[src/rtl/fetch_stage.sv]
// rtl/fetch_stage.sv - instruction fetch stage with a single outstanding imem read
//
// Holds the fetch PC, issues one read at a time over a req/ack/rvalid handshake
// and registers each returned word with its PC for decode. Supports downstream
// stall (with a one-entry hold buffer), redirect/flush from branch resolution,
// and an optional fetch-time J redirect.
//
// Optional feature macro: FETCH_JUMP_EN (fetch-time jump for opcode 6'b001101).
//
// Ports:
//   clk, rst_n            clock (rising edge), asynchronous active-low reset
//   stall                 decode cannot accept; output register held
//   redirect, redirect_pc flush pulse and new PC from branch resolution
//   imem_req, imem_addr   read request and word-aligned byte address
//   imem_ack              request accepted this cycle
//   imem_rvalid, imem_rdata  read response
//   instr, pc_out, valid_out registered instruction, its PC, and its valid flag

module fetch_stage #(
    parameter int unsigned      WIDTH     = 32,
    parameter logic [WIDTH-1:0] RESET_PC  = '0,
    parameter logic [WIDTH-1:0] NOP_INSTR = {6'b111111, {(WIDTH-6){1'b0}}}
) (
    input  logic             clk,
    input  logic             rst_n,
    input  logic             stall,
    input  logic             redirect,
    input  logic [WIDTH-1:0] redirect_pc,
    output logic             imem_req,
    output logic [WIDTH-1:0] imem_addr,
    input  logic             imem_ack,
    input  logic             imem_rvalid,
    input  logic [WIDTH-1:0] imem_rdata,
    output logic [WIDTH-1:0] instr,
    output logic [WIDTH-1:0] pc_out,
    output logic             valid_out
);

    typedef enum logic [1:0] {
        S_IDLE = 2'd0,
        S_REQ  = 2'd1,
        S_WAIT = 2'd2,
        S_HOLD = 2'd3
    } state_t;

    state_t state;
    state_t state_next;

    logic [WIDTH-1:0] pc;
    logic [WIDTH-1:0] pc_next;
    logic [WIDTH-1:0] pc_seq;
    logic [WIDTH-1:0] pc_accept;
    logic [WIDTH-1:0] addr_q;
    logic [WIDTH-1:0] hold_instr;
    logic [WIDTH-1:0] hold_pc;
    logic             drop;
    logic             rsp_take;
    logic             rsp_accept;
    logic             out_free;

    // A response is only meaningful while a read is outstanding. It is
    // discarded if an earlier redirect marked it stale or a redirect arrives
    // in the same cycle.
    assign rsp_take   = (state == S_WAIT) && imem_rvalid;
    assign rsp_accept = rsp_take && !drop && !redirect;
    assign out_free   = !valid_out || !stall;
    assign pc_seq     = pc + WIDTH'(4);

    always_comb begin
        pc_accept = pc_seq;
`ifdef FETCH_JUMP_EN
        // J resolves at fetch: region bits come from pc+4, target from the word.
        if (imem_rdata[31:26] == 6'b001101) begin
            pc_accept = {pc_seq[31:28], imem_rdata[25:0], 2'b00};
        end
`endif
    end

    always_comb begin
        pc_next = pc;
        if (redirect) begin
            pc_next = redirect_pc;
        end else if (rsp_accept) begin
            pc_next = pc_accept;
        end
    end

    // State register
    always_ff @(posedge clk or negedge rst_n) begin
        if (!rst_n) begin
            state <= S_IDLE;
        end else begin
            state <= state_next;
        end
    end

    // Next-state logic. HOLD doubles as the "hold buffer occupied" flag.
    always_comb begin
        state_next = state;
        case (state)
            S_IDLE: state_next = S_REQ;
            S_REQ: begin
                if (imem_ack) begin
                    state_next = S_WAIT;
                end
            end
            S_WAIT: begin
                if (rsp_take) begin
                    state_next = (rsp_accept && !out_free) ? S_HOLD : S_REQ;
                end
            end
            S_HOLD: begin
                if (redirect || !stall) begin
                    state_next = S_REQ;
                end
            end
            default: state_next = S_IDLE;
        endcase
    end

    // Output logic
    always_comb begin
        imem_req  = (state == S_REQ);
        imem_addr = addr_q;
    end

    // Datapath: PC, request address, drop flag, hold buffer, output register.
    always_ff @(posedge clk or negedge rst_n) begin
        if (!rst_n) begin
            pc         <= RESET_PC;
            addr_q     <= RESET_PC;
            drop       <= 1'b0;
            hold_instr <= NOP_INSTR;
            hold_pc    <= '0;
            instr      <= NOP_INSTR;
            pc_out     <= '0;
            valid_out  <= 1'b0;
        end else begin
            pc <= pc_next;

            // The address is latched only when a new request starts, so a
            // redirect during an unacknowledged request leaves it untouched.
            if ((state_next == S_REQ) && (state != S_REQ)) begin
                addr_q <= pc_next;
            end

            if (rsp_take) begin
                drop <= 1'b0;
            end else if (redirect && ((state == S_REQ) || (state == S_WAIT))) begin
                drop <= 1'b1;
            end

            if (redirect) begin
                instr     <= NOP_INSTR;
                valid_out <= 1'b0;
            end else if (rsp_accept) begin
                if (out_free) begin
                    instr     <= imem_rdata;
                    pc_out    <= pc;
                    valid_out <= 1'b1;
                end else begin
                    hold_instr <= imem_rdata;
                    hold_pc    <= pc;
                end
            end else if ((state == S_HOLD) && !stall) begin
                instr     <= hold_instr;
                pc_out    <= hold_pc;
                valid_out <= 1'b1;
            end else if (!stall) begin
                instr     <= NOP_INSTR;
                valid_out <= 1'b0;
            end
        end
    end

endmodule

[config.mk]
export PLATFORM = ihp-sg13g2
export DESIGN_NAME = fetch_stage
export DESIGN_NICKNAME = d
export VERILOG_FILES = /design/src/rtl/fetch_stage.sv
export SDC_FILE = /design/constraint.sdc
export NUM_CORES = 1
export LEC_CHECK = 0
export ABC_AREA = 1
export BUFFER_PORTS_ARGS = -buffer_cell sg13g2_buf_4
export CAP_MARGIN = 20
export CORE_MARGIN = 17
export CORE_UTILIZATION = 25
export DETAILED_ROUTE_END_ITERATION = 8
export PLACE_DENSITY = 0.44
export SYNTH_ARGS = -nofsm -noshare
export SYNTH_HDL_FRONTEND = slang
export SYNTH_SLANG_ARGS = --single-unit
[constraint.sdc]
create_clock -name clk -period 2.2 [get_ports clk]
set_input_delay 0.11 -clock clk [delete_from_list [all_inputs] [get_ports clk]]
set_output_delay 0.11 -clock clk [all_outputs]
set_load 0.03 [all_outputs]
Yosys cells after proc, flatten, opt, wreduce, memory -nomap -nowiden. Index checks and enable logic that the tools add are counted.

Input bits: 70. Bits in registers: 196. Output and inout port bits: 98.

$add $sub $neg: 1. Reductions and logical operators: 21. Bitwise operators: 2. Equality and inequality tests: 8. Multiplexer cells: 22.

Operator list (count): 32-bit two-way mux (10); 32-bit by 3-bit adder with 32-bit output, second input constant (1); 2-bit two-way mux (4); 2-bit one-hot mux with 4 select lines (1); 1-bit logical AND (7); 1-bit two-way mux (7); 3-bit AND reduction (2); 1-bit logical NOT (5); 2-bit by 1-bit == test with 1-bit output, second input constant (2); 2-bit == test, second input constant (2); 2-bit by 1-bit != test with 1-bit output, second input constant (2); 4-bit by 1-bit != test with 1-bit output, second input constant (1); 2-bit nonzero test (2); 1-bit logical OR (3); 3-bit by 2-bit != test with 1-bit output, second input constant (1); 2-bit logical NOT (1); 1-bit NOT (2); 2-bit AND reduction (1).

Longest topological paths before layout. Gate-level depths: netlist of the first run.

Word-level depth: 10. Depth in mapped cells: 15. Depth with buffers taken out: 14.

Worst setup path after synthesis of the first run. OpenSTA, ideal clock, no wires.

Path kind: reg2reg. Start: register state[0]. End: register addr_q[30], in the netlist imem_addr[30]. Data arrival time: 1.519 ns. Setup time: 0.117 ns. Stages on the path, launching flop included: 15. Slack: 0.564 ns. Clock period less this slack: 1.636 ns. Path through: dfrbpq_1 inv_2 nand3_1 nor3_2 buf_8 nand4_1 nor3_2 nand4_1 nor3_2 nand2_2 nand2_1 nand2_2 o21ai_1 nand2_2 nand2_1.

Elaborated cells on any way between the ends: 18.

RTL lines: start, declared (line 46) `state_t state;`; start signal, assigned (line 93) `state <= state_next;`; 2-bit == test (line 64) `assign rsp_take = (state == S_WAIT) && imem_rvalid;`; 1-bit logical AND (line 64); 1-bit logical AND (2 in series) (line 65) `assign rsp_accept = rsp_take && !drop && !redirect;`; 32-bit two-way mux (line 83) `end else if (rsp_accept) begin`; 32-bit two-way mux (line 81) `if (redirect) begin`; via pc_next[30] (line 50) `logic [WIDTH-1:0] pc_next;`; end signal, assigned (line 144) `addr_q <= pc_next;`; end, declared (line 53) `logic [WIDTH-1:0] addr_q;`.

The timed path passes the listed nets, and every way through them passes these cells. A chain may end at the register's enable or synchronous reset.

Final worst setup path of the first run. Same ends and word-level chain as after synthesis.

==> key figures, run 1 <==
Routing
  – Metal3 wire length: 17400 um
  – Vias: 6973
  – Via density: 5.70
  – Drt drc: 0
  – Per-cell routed wire length: 28.5 um
  – WL final: 34900 um
  – WL Metal2: 17300 um
  – First-pass DRT Iterations: 4
  – Post-DRT Antenna Nets: 0
  – WL Metal4: 114 um
  – Initial drt markers: 181

Yosys
  – Post-synth cell types: 23
  – Seq cells post-synth: 196
  – Most common library cells after synthesis: 196 x dfrbpq_1, 186 x nand2_1, 162 x o21ai_1
  – Synth Warn #: 1
  – Mapped Cells: 872
  – Post-synthesis area per instance: 17.9 sq um
  – Syn nets: 942
  – Main synth FF type: dfrbpq_1
  – Synth Cell Area: 15600 sq um
  – Top post-synthesis cells by area: dfrbpq_1 61%, o21ai_1 9.4%, nand2_1 8.6%
  – Sequential element share of the synthesized area: 0.614
  – Most frequent cell after synthesis: dfrbpq_1
  – Largest area contributor in the synthesized netlist: dfrbpq_1
  – Yosys top cell area share: 0.614

Status
  – Status: complete, but fails checks
  – Failing checks: fanout limit

Job
  – Max-cap violations: 0

Critical path
  – Critical path class: reg2reg
  – Slowest CP cell: nand4_1
  – Crit. End Element: flip-flop
  – Cell family with most CP delay: simple AND/OR/NAND/NOR gates
  – Critical Path Max Stage Delay: 0.23 ns
  – Worst Path Arrival: 2.13 ns
  – Type of origin of the critical path: flip-flop
  – Worst path required time: 2.45 ns
  – Crit path buffers/inverters: 2
  – Worst Path Max Fanout: 5
  – CP cell instances: inv_2 -> nand3_1 -> nor3_2 -> nand4_1 -> nor3_2 -> nand4_1 -> buf_2 -> nor3_2 -> nand2_2 -> nand2_1 -> nand2_2 -> o21ai_1 -> nand2_2 -> nand2_1

Placed design
  – HPWL Detailed: 27300 um
  – Pre-CTS setup slack: 0.265 ns
  – Buffers on Ports: 167
  – Gpl congestion: 0.492
  – Placed Area: 18600 sq um

Timing
  – RSZ-0062 raised after global routing: no
  – Slew margin rel.: 0.727
  – Worst Skew: 0.0193 ns
  – Setup TNS: 0 ns
  – Max Slew Vio Count: 0
  – Worst Tran Pin Value: 0.683 ns
  – Endpoints failing setup: 0
  – Final worst slack: 0.314 ns
  – Max-fanout violation count: 1
  – Tcrit/Tclk final: 0.857
  – F_max: 530 MHz
  – Fin. Hold Viols: 0
  – Final Critical Period: 1.89 ns

Clocking
  – CTS tree: done
  – Clock transition at path regs: 0.03 ns
  – Clock sinks: 196
  – Num CTS Buffers: 49
  – Htree depth: 5
  – Clock Tree Buf Depth: 3
  – Root buf cell: buf_8
  – Clock Latency Late Sink: 0.38 ns

Global routing
  – Antenna violations before repair: 0
  – Total Routing Usage GR: 0.0576
  – Global-route wire length before repair: 53500 um
  – Number of global-route vias before repair: 7859
  – Total grt overflow: 0
  – Pin count of the biggest net entering global routing: 17

Floorplan
  – Die Area: 80700 sq um
  – Top Ports: 168
  – Core area: 61300 sq um
  – Die height: 284 um
  – Initial Util: 0.255
  – Tapcells: 0
  – Rows: 65
  – Chip width: 284 um

Min path
  – Hold crit path type: in2reg

Power
  – VDD IR max: 4.54 mV
  – Leak: 2650 nW
  – P per Cell Area: 503 nW/um^2

Cells and area
  – Area Overhead vs Synth: 35.7%
  – Fin util: 0.346
  – Final #Nets: 1292
  – Final Cell Area: 21200 sq um
  – Fraction of layout cells with a size suffix above 1: 0.195
  – # diodes: 0
metal layers:
layer,part of all wire,GRT usage,vias up
Metal5,0,0,-
Metal4,0.0033,0.000478,0
Metal3,0.50,0.105,26
Metal2,0.50,0.127,3173
Metal1,-,-,3774
final cells by class:
class,count,area (sq um)
fillers,3935,40100
flip-flops and latches,196,9600
multi-input cells,546,5190
repair buffers,350,4460
clock buffers,49,1500
inverters,79,432
clock inverters,4,21.8
cell usage in the layout (no fill, tap or decap), drive strengths merged, types with 3 or more instances in the layout:
master,count
buf,332
dfrbpq,196
nand2,191
o21ai,162
inv,83
dlygate4sd3,67
mux2,52
a22oi,36
nor2,31
nand3,26
a21oi,11
nor3,9
nand2b,8
xnor2,7
nand4,6
and2,3
worst min-delay path, stage by stage:
cell      delay [ns]
buf_4           0.06
inv_1           0.03
nor2_1          0.03
inv_1           0.05
nor2_1          0.04
nand2b_1        0.08
through the flow:
| step | hold slack [ns] | cells | total power, mW |
|---|---|---|---|
| finish | 0.0644 | 1224 | 10.7 |
| global route | 0.0492 | 1224 | 11.1 |
| CTS | 0.0445 | 1223 | 10.8 |
| detailed placement | 0.279 | 1103 | 7.37 |
| global placement | 0.279 | 1103 | 7.37 |
| floorplan | 0.189 | 872 | 6.49 |
worst paths after layout:
check / cells after the start / slack [ns] / to / from
setup / recovery: 14 / 0.31 / imem_addr[30] / state[0]
hold / removal: 6 / 0.06 / valid_out / stall
setup reg to reg: 14 / 0.31 / imem_addr[30] / state[0]
hold reg to reg: 2 / 0.29 / instr[28] / instr[28]
max in group asynchronous: 5 / 1.18 / valid_out / rst_n
min in group asynchronous: 2 / 0.36 / hold_pc[10] / rst_n
power breakdown:
group / switching, mW / internal [mW] / total [mW]
combinational: 0.909 / 0.894 / 1.80
sequential: 0.170 / 5.40 / 5.57
clock: 1.13 / 2.16 / 3.29
total: 2.21 / 8.46 / 10.7
kinds of logic (layout without fill, tap and decap cells):
family,Yosys count,count (layout),share of synthesized area
XOR/XNOR,7,7,0.00650
buffers and inverters,130,482,0.0533
flip-flops,196,196,0.614
multiplexers,52,52,0.0604
AND/OR/NAND/NOR,278,278,0.140
AO/OA/AOI/OAI,209,209,0.125
flip-flops by register name (all words and copies together) (netlist names):
name and count:
instr 32, pc_out 32, hold_instr 32, imem_addr 32, state 2, valid_out 1
pc 32, hold_pc 32, drop 1
what timing repair did:
action / 4_1_cts / 5_1_grt
endpoints found under the setup margin: 0 / 2
setup buffers: 0 / 1
hold buffers: 67 / 0
gates resized for setup: 0 / 0
endpoints found under the hold margin: 103 / 0
No activity file was read; power rests on OpenSTA's default activity.
==> run 2, diff against run 1 <==
ABC_AREA = 0   (was 1)
==> key figures, run 2 <==
Yosys
  – Seq cells post-synth: 196
  – Syn nets: 854
  – Synth Cell Area: 16400 sq um
  – Synth Warn #: 1
  – Post-synth cell types: 36
  – Main synth FF type: dfrbpq_1
  – Top post-synthesis cells by area: dfrbpq_1 58%, mux2_1 15%, nor2_1 3.1%
  – Mapped Cells: 784
  – Most frequent cell after synthesis: dfrbpq_1
  – Post-synthesis area per instance: 20.9 sq um
  – Yosys top cell area share: 0.585
  – Most common library cells after synthesis: 196 x dfrbpq_1, 139 x mux2_1, 71 x nor2_1
  – Sequential element share of the synthesized area: 0.585
  – Largest area contributor in the synthesized netlist: dfrbpq_1

Clocking
  – Htree depth: 5
  – Root buf cell: buf_8
  – Clock sinks: 196
  – Clock Tree Buf Depth: 3
  – CTS tree: done
  – Clock transition at path regs: 0.03 ns
  – Clock Latency Late Sink: 0.39 ns
  – Num CTS Buffers: 49

Power
  – P per Cell Area: 507 nW/um^2
  – Switching Fraction: 0.217
  – Combinational share of power: 0.178
  – VDD IR max: 7.97 mV
  – Seq pwr share: 0.522
  – Leak: 2860 nW
  – P_sw: 2.38 mW
  – Clk pwr share: 0.300
  – P_int: 8.58 mW

Global routing
  – Gr busiest metal: Metal2
  – Number of global-route vias before repair: 7616
  – Total Routing Usage GR: 0.0585
  – Metal3 global-route usage: 0.0960
  – Total grt overflow: 0
  – Global-route wire length before repair: 56000 um
  – Grt Metal4 use: 0
  – Pin count of the biggest net entering global routing: 17
  – Metal2 global-route usage: 0.142
  – Antenna violations before repair: 0

Routing
  – WL Metal4: 362 um
  – Initial drt markers: 239
  – First-pass DRT Iterations: 4
  – Post-DRT Antenna Nets: 0
  – WL Metal2: 20000 um
  – Via density: 6.10
  – Vias: 6778
  – Drt drc: 0
  – Per-cell routed wire length: 33.6 um
  – Metal3 wire length: 17000 um
  – WL final: 37300 um

Floorplan
  – Initial Util: 0.253
  – Top Ports: 168
  – Rows: 67
  – Chip width: 290 um
  – Core area: 64800 sq um
  – Die height: 290 um
  – Die Area: 84300 sq um
  – Tapcells: 0

Critical path
  – Crit. End Element: flip-flop
  – Type of origin of the critical path: flip-flop
  – Reg-to-reg startpoint: state[1]
  – Cells on worst reg2reg path: 7
  – R2R Setup Slk: 0.37 ns
  – Crit path from: state[1]
  – Critical path class: reg2reg
  – Worst path required time: 2.46 ns
  – Worst Path Max Fanout: 8
  – R2R Path End: imem_addr[15]
  – Worst Path Arrival: 2.09 ns

Cells and area
  – Area Overhead vs Synth: 31.6%
  – Final Cell Area: 21600 sq um
  – Final #Nets: 1180
  – Most frequent cells in the layout: 196 x dfrbpq_1, 168 x buf_4, 139 x mux2_1, 100 x buf_1, 71 x nor2_1
  – # diodes: 0
  – Commonest non-fill, non-tap cell in the layout: dfrbpq_1
  – Finished Layout Cells: 1112
  – Fraction of layout cells with a size suffix above 1: 0.210

Timing
  – Max Slew Vio Count: 0
  – Tcrit/Tclk final: 0.831
  – Endpoints failing setup: 0
  – Worst Skew: 0.0166 ns
  – Slew margin rel.: 0.835
  – Worst Tran Pin Value: 0.413 ns
  – F_max: 547 MHz
  – Setup TNS: 0 ns
  – Max-fanout violation count: 1
  – Fin. Hold Viols: 0
  – RSZ-0062 raised after global routing: no
  – Final Critical Period: 1.83 ns
  – Final worst slack: 0.373 ns

Min path
  – Hold crit path type: in2reg
  – Hold EP: drop
  – Hold_sp: imem_rvalid
  – Hold Path Depth: 4

Job
  – Max-cap violations: 0

Placed design
  – Pre-CTS setup slack: 0.361 ns
  – Placed Area: 19000 sq um
  – Buffers on Ports: 167
  – HPWL Detailed: 29200 um
  – Placed insts: 993
  – Gpl congestion: 0.512

Status
  – Status: complete, but fails checks
  – Failing checks: fanout limit
==> run 2: per-stage QoR <==
| stage | total power, mW | utilization | hold WS [ns] |
|---|---|---|---|
| 2_1_floorplan | 6.79 | - | 0.191 |
| 3_3_place_gp | 7.69 | 0.293 | 0.271 |
| 3_5_place_dp | 7.69 | 0.293 | 0.274 |
| 4_1_cts | 11.1 | 0.334 | 0.00701 |
| 5_1_grt | 11.4 | 0.334 | 0.0178 |
| 6_report | 11.0 | 0.334 | 0.0259 |
==> run 2: logic make-up (layout without fill, tap and decap cells) <==
family,count (synthesis),after routing,share of synthesized area
simple gates,200,200,0.108
flops,196,196,0.585
mux,141,141,0.156
compound gates,140,140,0.0886
buf+inv,90,418,0.0477
xor+xnor,17,17,0.0150
==> run 2: worst max-delay path by stage <==
stage                          to  cells after the start  slack, ns
floorplan           imem_addr[31]                      7       0.94
global placement    imem_addr[14]                      7       0.42
detailed placement   imem_addr[6]                      7       0.36
CTS                 imem_addr[15]                      7       0.36
global route         imem_addr[7]                      7       0.25
finish              imem_addr[15]                      7       0.37
==> run 2: layout make-up <==
| cell class | instances | area [sq um] |
|---|---|---|
| Multi-Input combinational cell | 498 | 6040 |
| Sequential cell | 196 | 9600 |
| Timing Repair Buffer | 340 | 4310 |
| Clock buffer | 49 | 1500 |
| Fill cell | 4098 | 43200 |
| Inverter | 25 | 136 |
| Clock inverter | 4 | 21.8 |
==> run 2: timing repair <==
item,in CTS,in global routing
hold buffers,66,0
endpoints found under the hold margin,110,0
resized for setup,0,0
setup buffers,0,0
==> run 2: worst max-delay path, stage by stage (launching register included) <==
cell,delay (ns)
dfrbpq_1,0.20
nor2b_1,0.23
buf_1,0.17
and4_1,0.31
o21ai_1,0.28
buf_2,0.19
buf_2,0.17
mux2_1,0.16
==> run 2: routing by layer <==
layer	vias up	part of all wire
Metal4	0	0.0097
Metal1	3593	-
Metal3	63	0.45
Metal5	-	0
Metal2	3122	0.54
==> run 2: power by group through the flow <==
stage	registers, mW	logic, mW	clock network, mW
2_1_floorplan	5.97	0.818	0
3_3_place_gp	5.78	1.90	0
3_5_place_dp	5.77	1.92	0
4_1_cts	5.73	1.99	3.34
5_1_grt	5.77	2.11	3.49
6_report	5.72	1.95	3.28
==> run 3, diff against run 2 <==
clock period = 1.8 ns   (was 2.2 ns; I/O delays follow)
==> key figures, run 3 (synthesis gave the netlist of run 2 again) <==
Cells and area
  – Finished Layout Cells: 1127
  – Multi-input gate area: 6040 sq um
  – Fraction of layout cells with a size suffix above 1: 0.215
  – Fin util: 0.337
  – Final Cell Area: 21800 sq um
  – Most frequent cells in the layout: 196 x dfrbpq_1, 170 x buf_4, 139 x mux2_1, 104 x buf_1, 71 x nor2_1
  – # diodes: 0
  – Storage element area: 9600 sq um
  – Final #Nets: 1195
  – Area Overhead vs Synth: 32.8%
  – Fillers: 4105
  – Commonest non-fill, non-tap cell in the layout: dfrbpq_1

Floorplan
  – Rows: 67
  – Core area: 64800 sq um
  – Initial Util: 0.253
  – Chip width: 290 um
  – Tapcells: 0
  – Die height: 290 um
  – Top Ports: 168
  – Die Area: 84300 sq um

Placed design
  – Placed insts: 1006
  – Buffers on Ports: 167
  – HPWL Detailed: 29000 um
  – Gpl congestion: 0.515
  – Pre-CTS setup slack: 0.164 ns
  – Placed Area: 19200 sq um

Timing
  – Max Slew Vio Count: 0
  – Setup TNS: 0 ns
  – Worst Tran Pin Value: 0.383 ns
  – Slew margin rel.: 0.847
  – F_max: 608 MHz
  – Endpoints failing setup: 0
  – Final worst slack: 0.155 ns
  – Worst Skew: 0.00851 ns
  – Final Critical Period: 1.65 ns
  – RSZ-0062 raised after global routing: no
  – Fin. Hold Viols: 0
  – Tcrit/Tclk final: 0.914
  – Max-fanout violation count: 1

Routing
  – Vias: 6742
  – WL Metal4: 137 um
  – WL final: 37400 um
  – Metal3 wire length: 16700 um
  – Initial drt markers: 234
  – Via density: 5.98
  – WL Metal2: 20500 um
  – DR top layer: Metal4
  – Drt drc: 0
  – First-pass DRT Iterations: 4
  – Per-cell routed wire length: 33.1 um
  – Post-DRT Antenna Nets: 0

Min path
  – Hold EP: pc[8]
  – Hold_sp: redirect_pc[8]
  – Hold Path Depth: 3
  – Hold crit path type: in2reg

Critical path
  – Worst Path Max Fanout: 8
  – Worst path required time: 2.05 ns
  – Critical Path Max Stage Delay: 0.40 ns
  – Critical path class: reg2reg
  – Cells on worst reg2reg path: 6
  – Crit path buffers/inverters: 1
  – R2R Setup Slk: 0.15 ns
  – Reg-to-reg startpoint: state[1]
  – Type of origin of the critical path: flip-flop
  – Slowest CP cell: nor4_2
  – Crit. End Element: flip-flop
  – Cell family with most CP delay: simple AND/OR/NAND/NOR gates
  – R2R Path End: imem_addr[31]
  – CP cell instances: nor2b_1 -> nand3_1 -> nor4_2 -> buf_1 -> a221oi_1 -> nand3b_1
  – Worst Path Arrival: 1.90 ns

Global routing
  – Total Routing Usage GR: 0.0582
  – Number of global-route vias before repair: 7554
  – Pin count of the biggest net entering global routing: 17
  – Antenna violations before repair: 0
  – Global-route wire length before repair: 55900 um
  – Total grt overflow: 0

Clocking
  – CTS tree: done
  – Clock Latency Late Sink: 0.38 ns
  – Clock Tree Buf Depth: 3
  – Htree depth: 5
  – Clock transition at path regs: 0.03 ns
  – Clock sinks: 196
  – Root buf cell: buf_8
  – Num CTS Buffers: 49

Job
  – Max-cap violations: 0

Status
  – Status: complete, but fails checks
  – Failing checks: fanout limit

Power
  – Leak: 2850 nW
  – P per Cell Area: 616 nW/um^2
  – VDD IR max: 4.83 mV
## run 3: cell count changes in the layout (fill, tap and decap cells not counted)
cell           change
buf_2              +4
buf_8              +3
dlygate4sd3_1      +2
buf_1              +4
buf_4              +2
## run 3: final cells by class
| class | instances | area share |
|---|---|---|
| Clock buffer | 49 | 0.0690 |
| Clock inverter | 4 | 0.000998 |
| Inverter | 25 | 0.00624 |
| Multi-Input combinational cell | 498 | 0.277 |
| Sequential cell | 196 | 0.440 |
| Timing Repair Buffer | 355 | 0.207 |
## run 3: worst max-delay path by stage
| stage | startpoint | endpoint | cells after the start |
|---|---|---|---|
| 3_3_place_gp | state[1] | hold_pc[15] | 6 |
| 3_5_place_dp | state[1] | imem_addr[31] | 6 |
| 6_report | state[1] | imem_addr[31] | 6 |
| 4_1_cts | state[1] | imem_addr[31] | 6 |
| 5_1_grt | state[1] | imem_addr[28] | 5 |
| 2_1_floorplan | pc[15] | imem_addr[31] | 7 |
## run 3: worst register-to-register path, stage by stage, from the launching register on
cell and delay (ns):
dfrbpq_1 0.21, nor2b_1 0.28, nand3_1 0.26, nor4_2 0.40
buf_1 0.19, a221oi_1 0.09, nand3b_1 0.11
## run 3: routing by layer
metal	track usage	vias up
Metal2	0.142	3084
Metal3	0.0953	31
Metal1	-	3627
Metal4	0	0
Metal5	0	-
## run 3: what timing repair did
item / 4_1_cts / 5_1_grt
endpoints found under the setup margin: 0 / 0
endpoints found under the hold margin: 119 / 0
gates resized for setup: 0 / 0
setup buffers: 0 / 0
hold buffers: 68 / 0
## run 3: where the power goes
part | switching, mW | internal (mW) | total (mW)
logic | 1.26 | 1.18 | 2.44
clock network | 1.36 | 2.65 | 4.01
registers | 0.295 | 6.68 | 6.97
## run 3: per-stage QoR
step           total power, mW  hold WS [ns]
2_1_floorplan             8.30         0.171
3_5_place_dp              9.43         0.258
3_3_place_gp              9.43         0.260
5_1_grt                   14.0        0.0287
6_report                  13.4        0.0522
4_1_cts                   13.6        0.0280
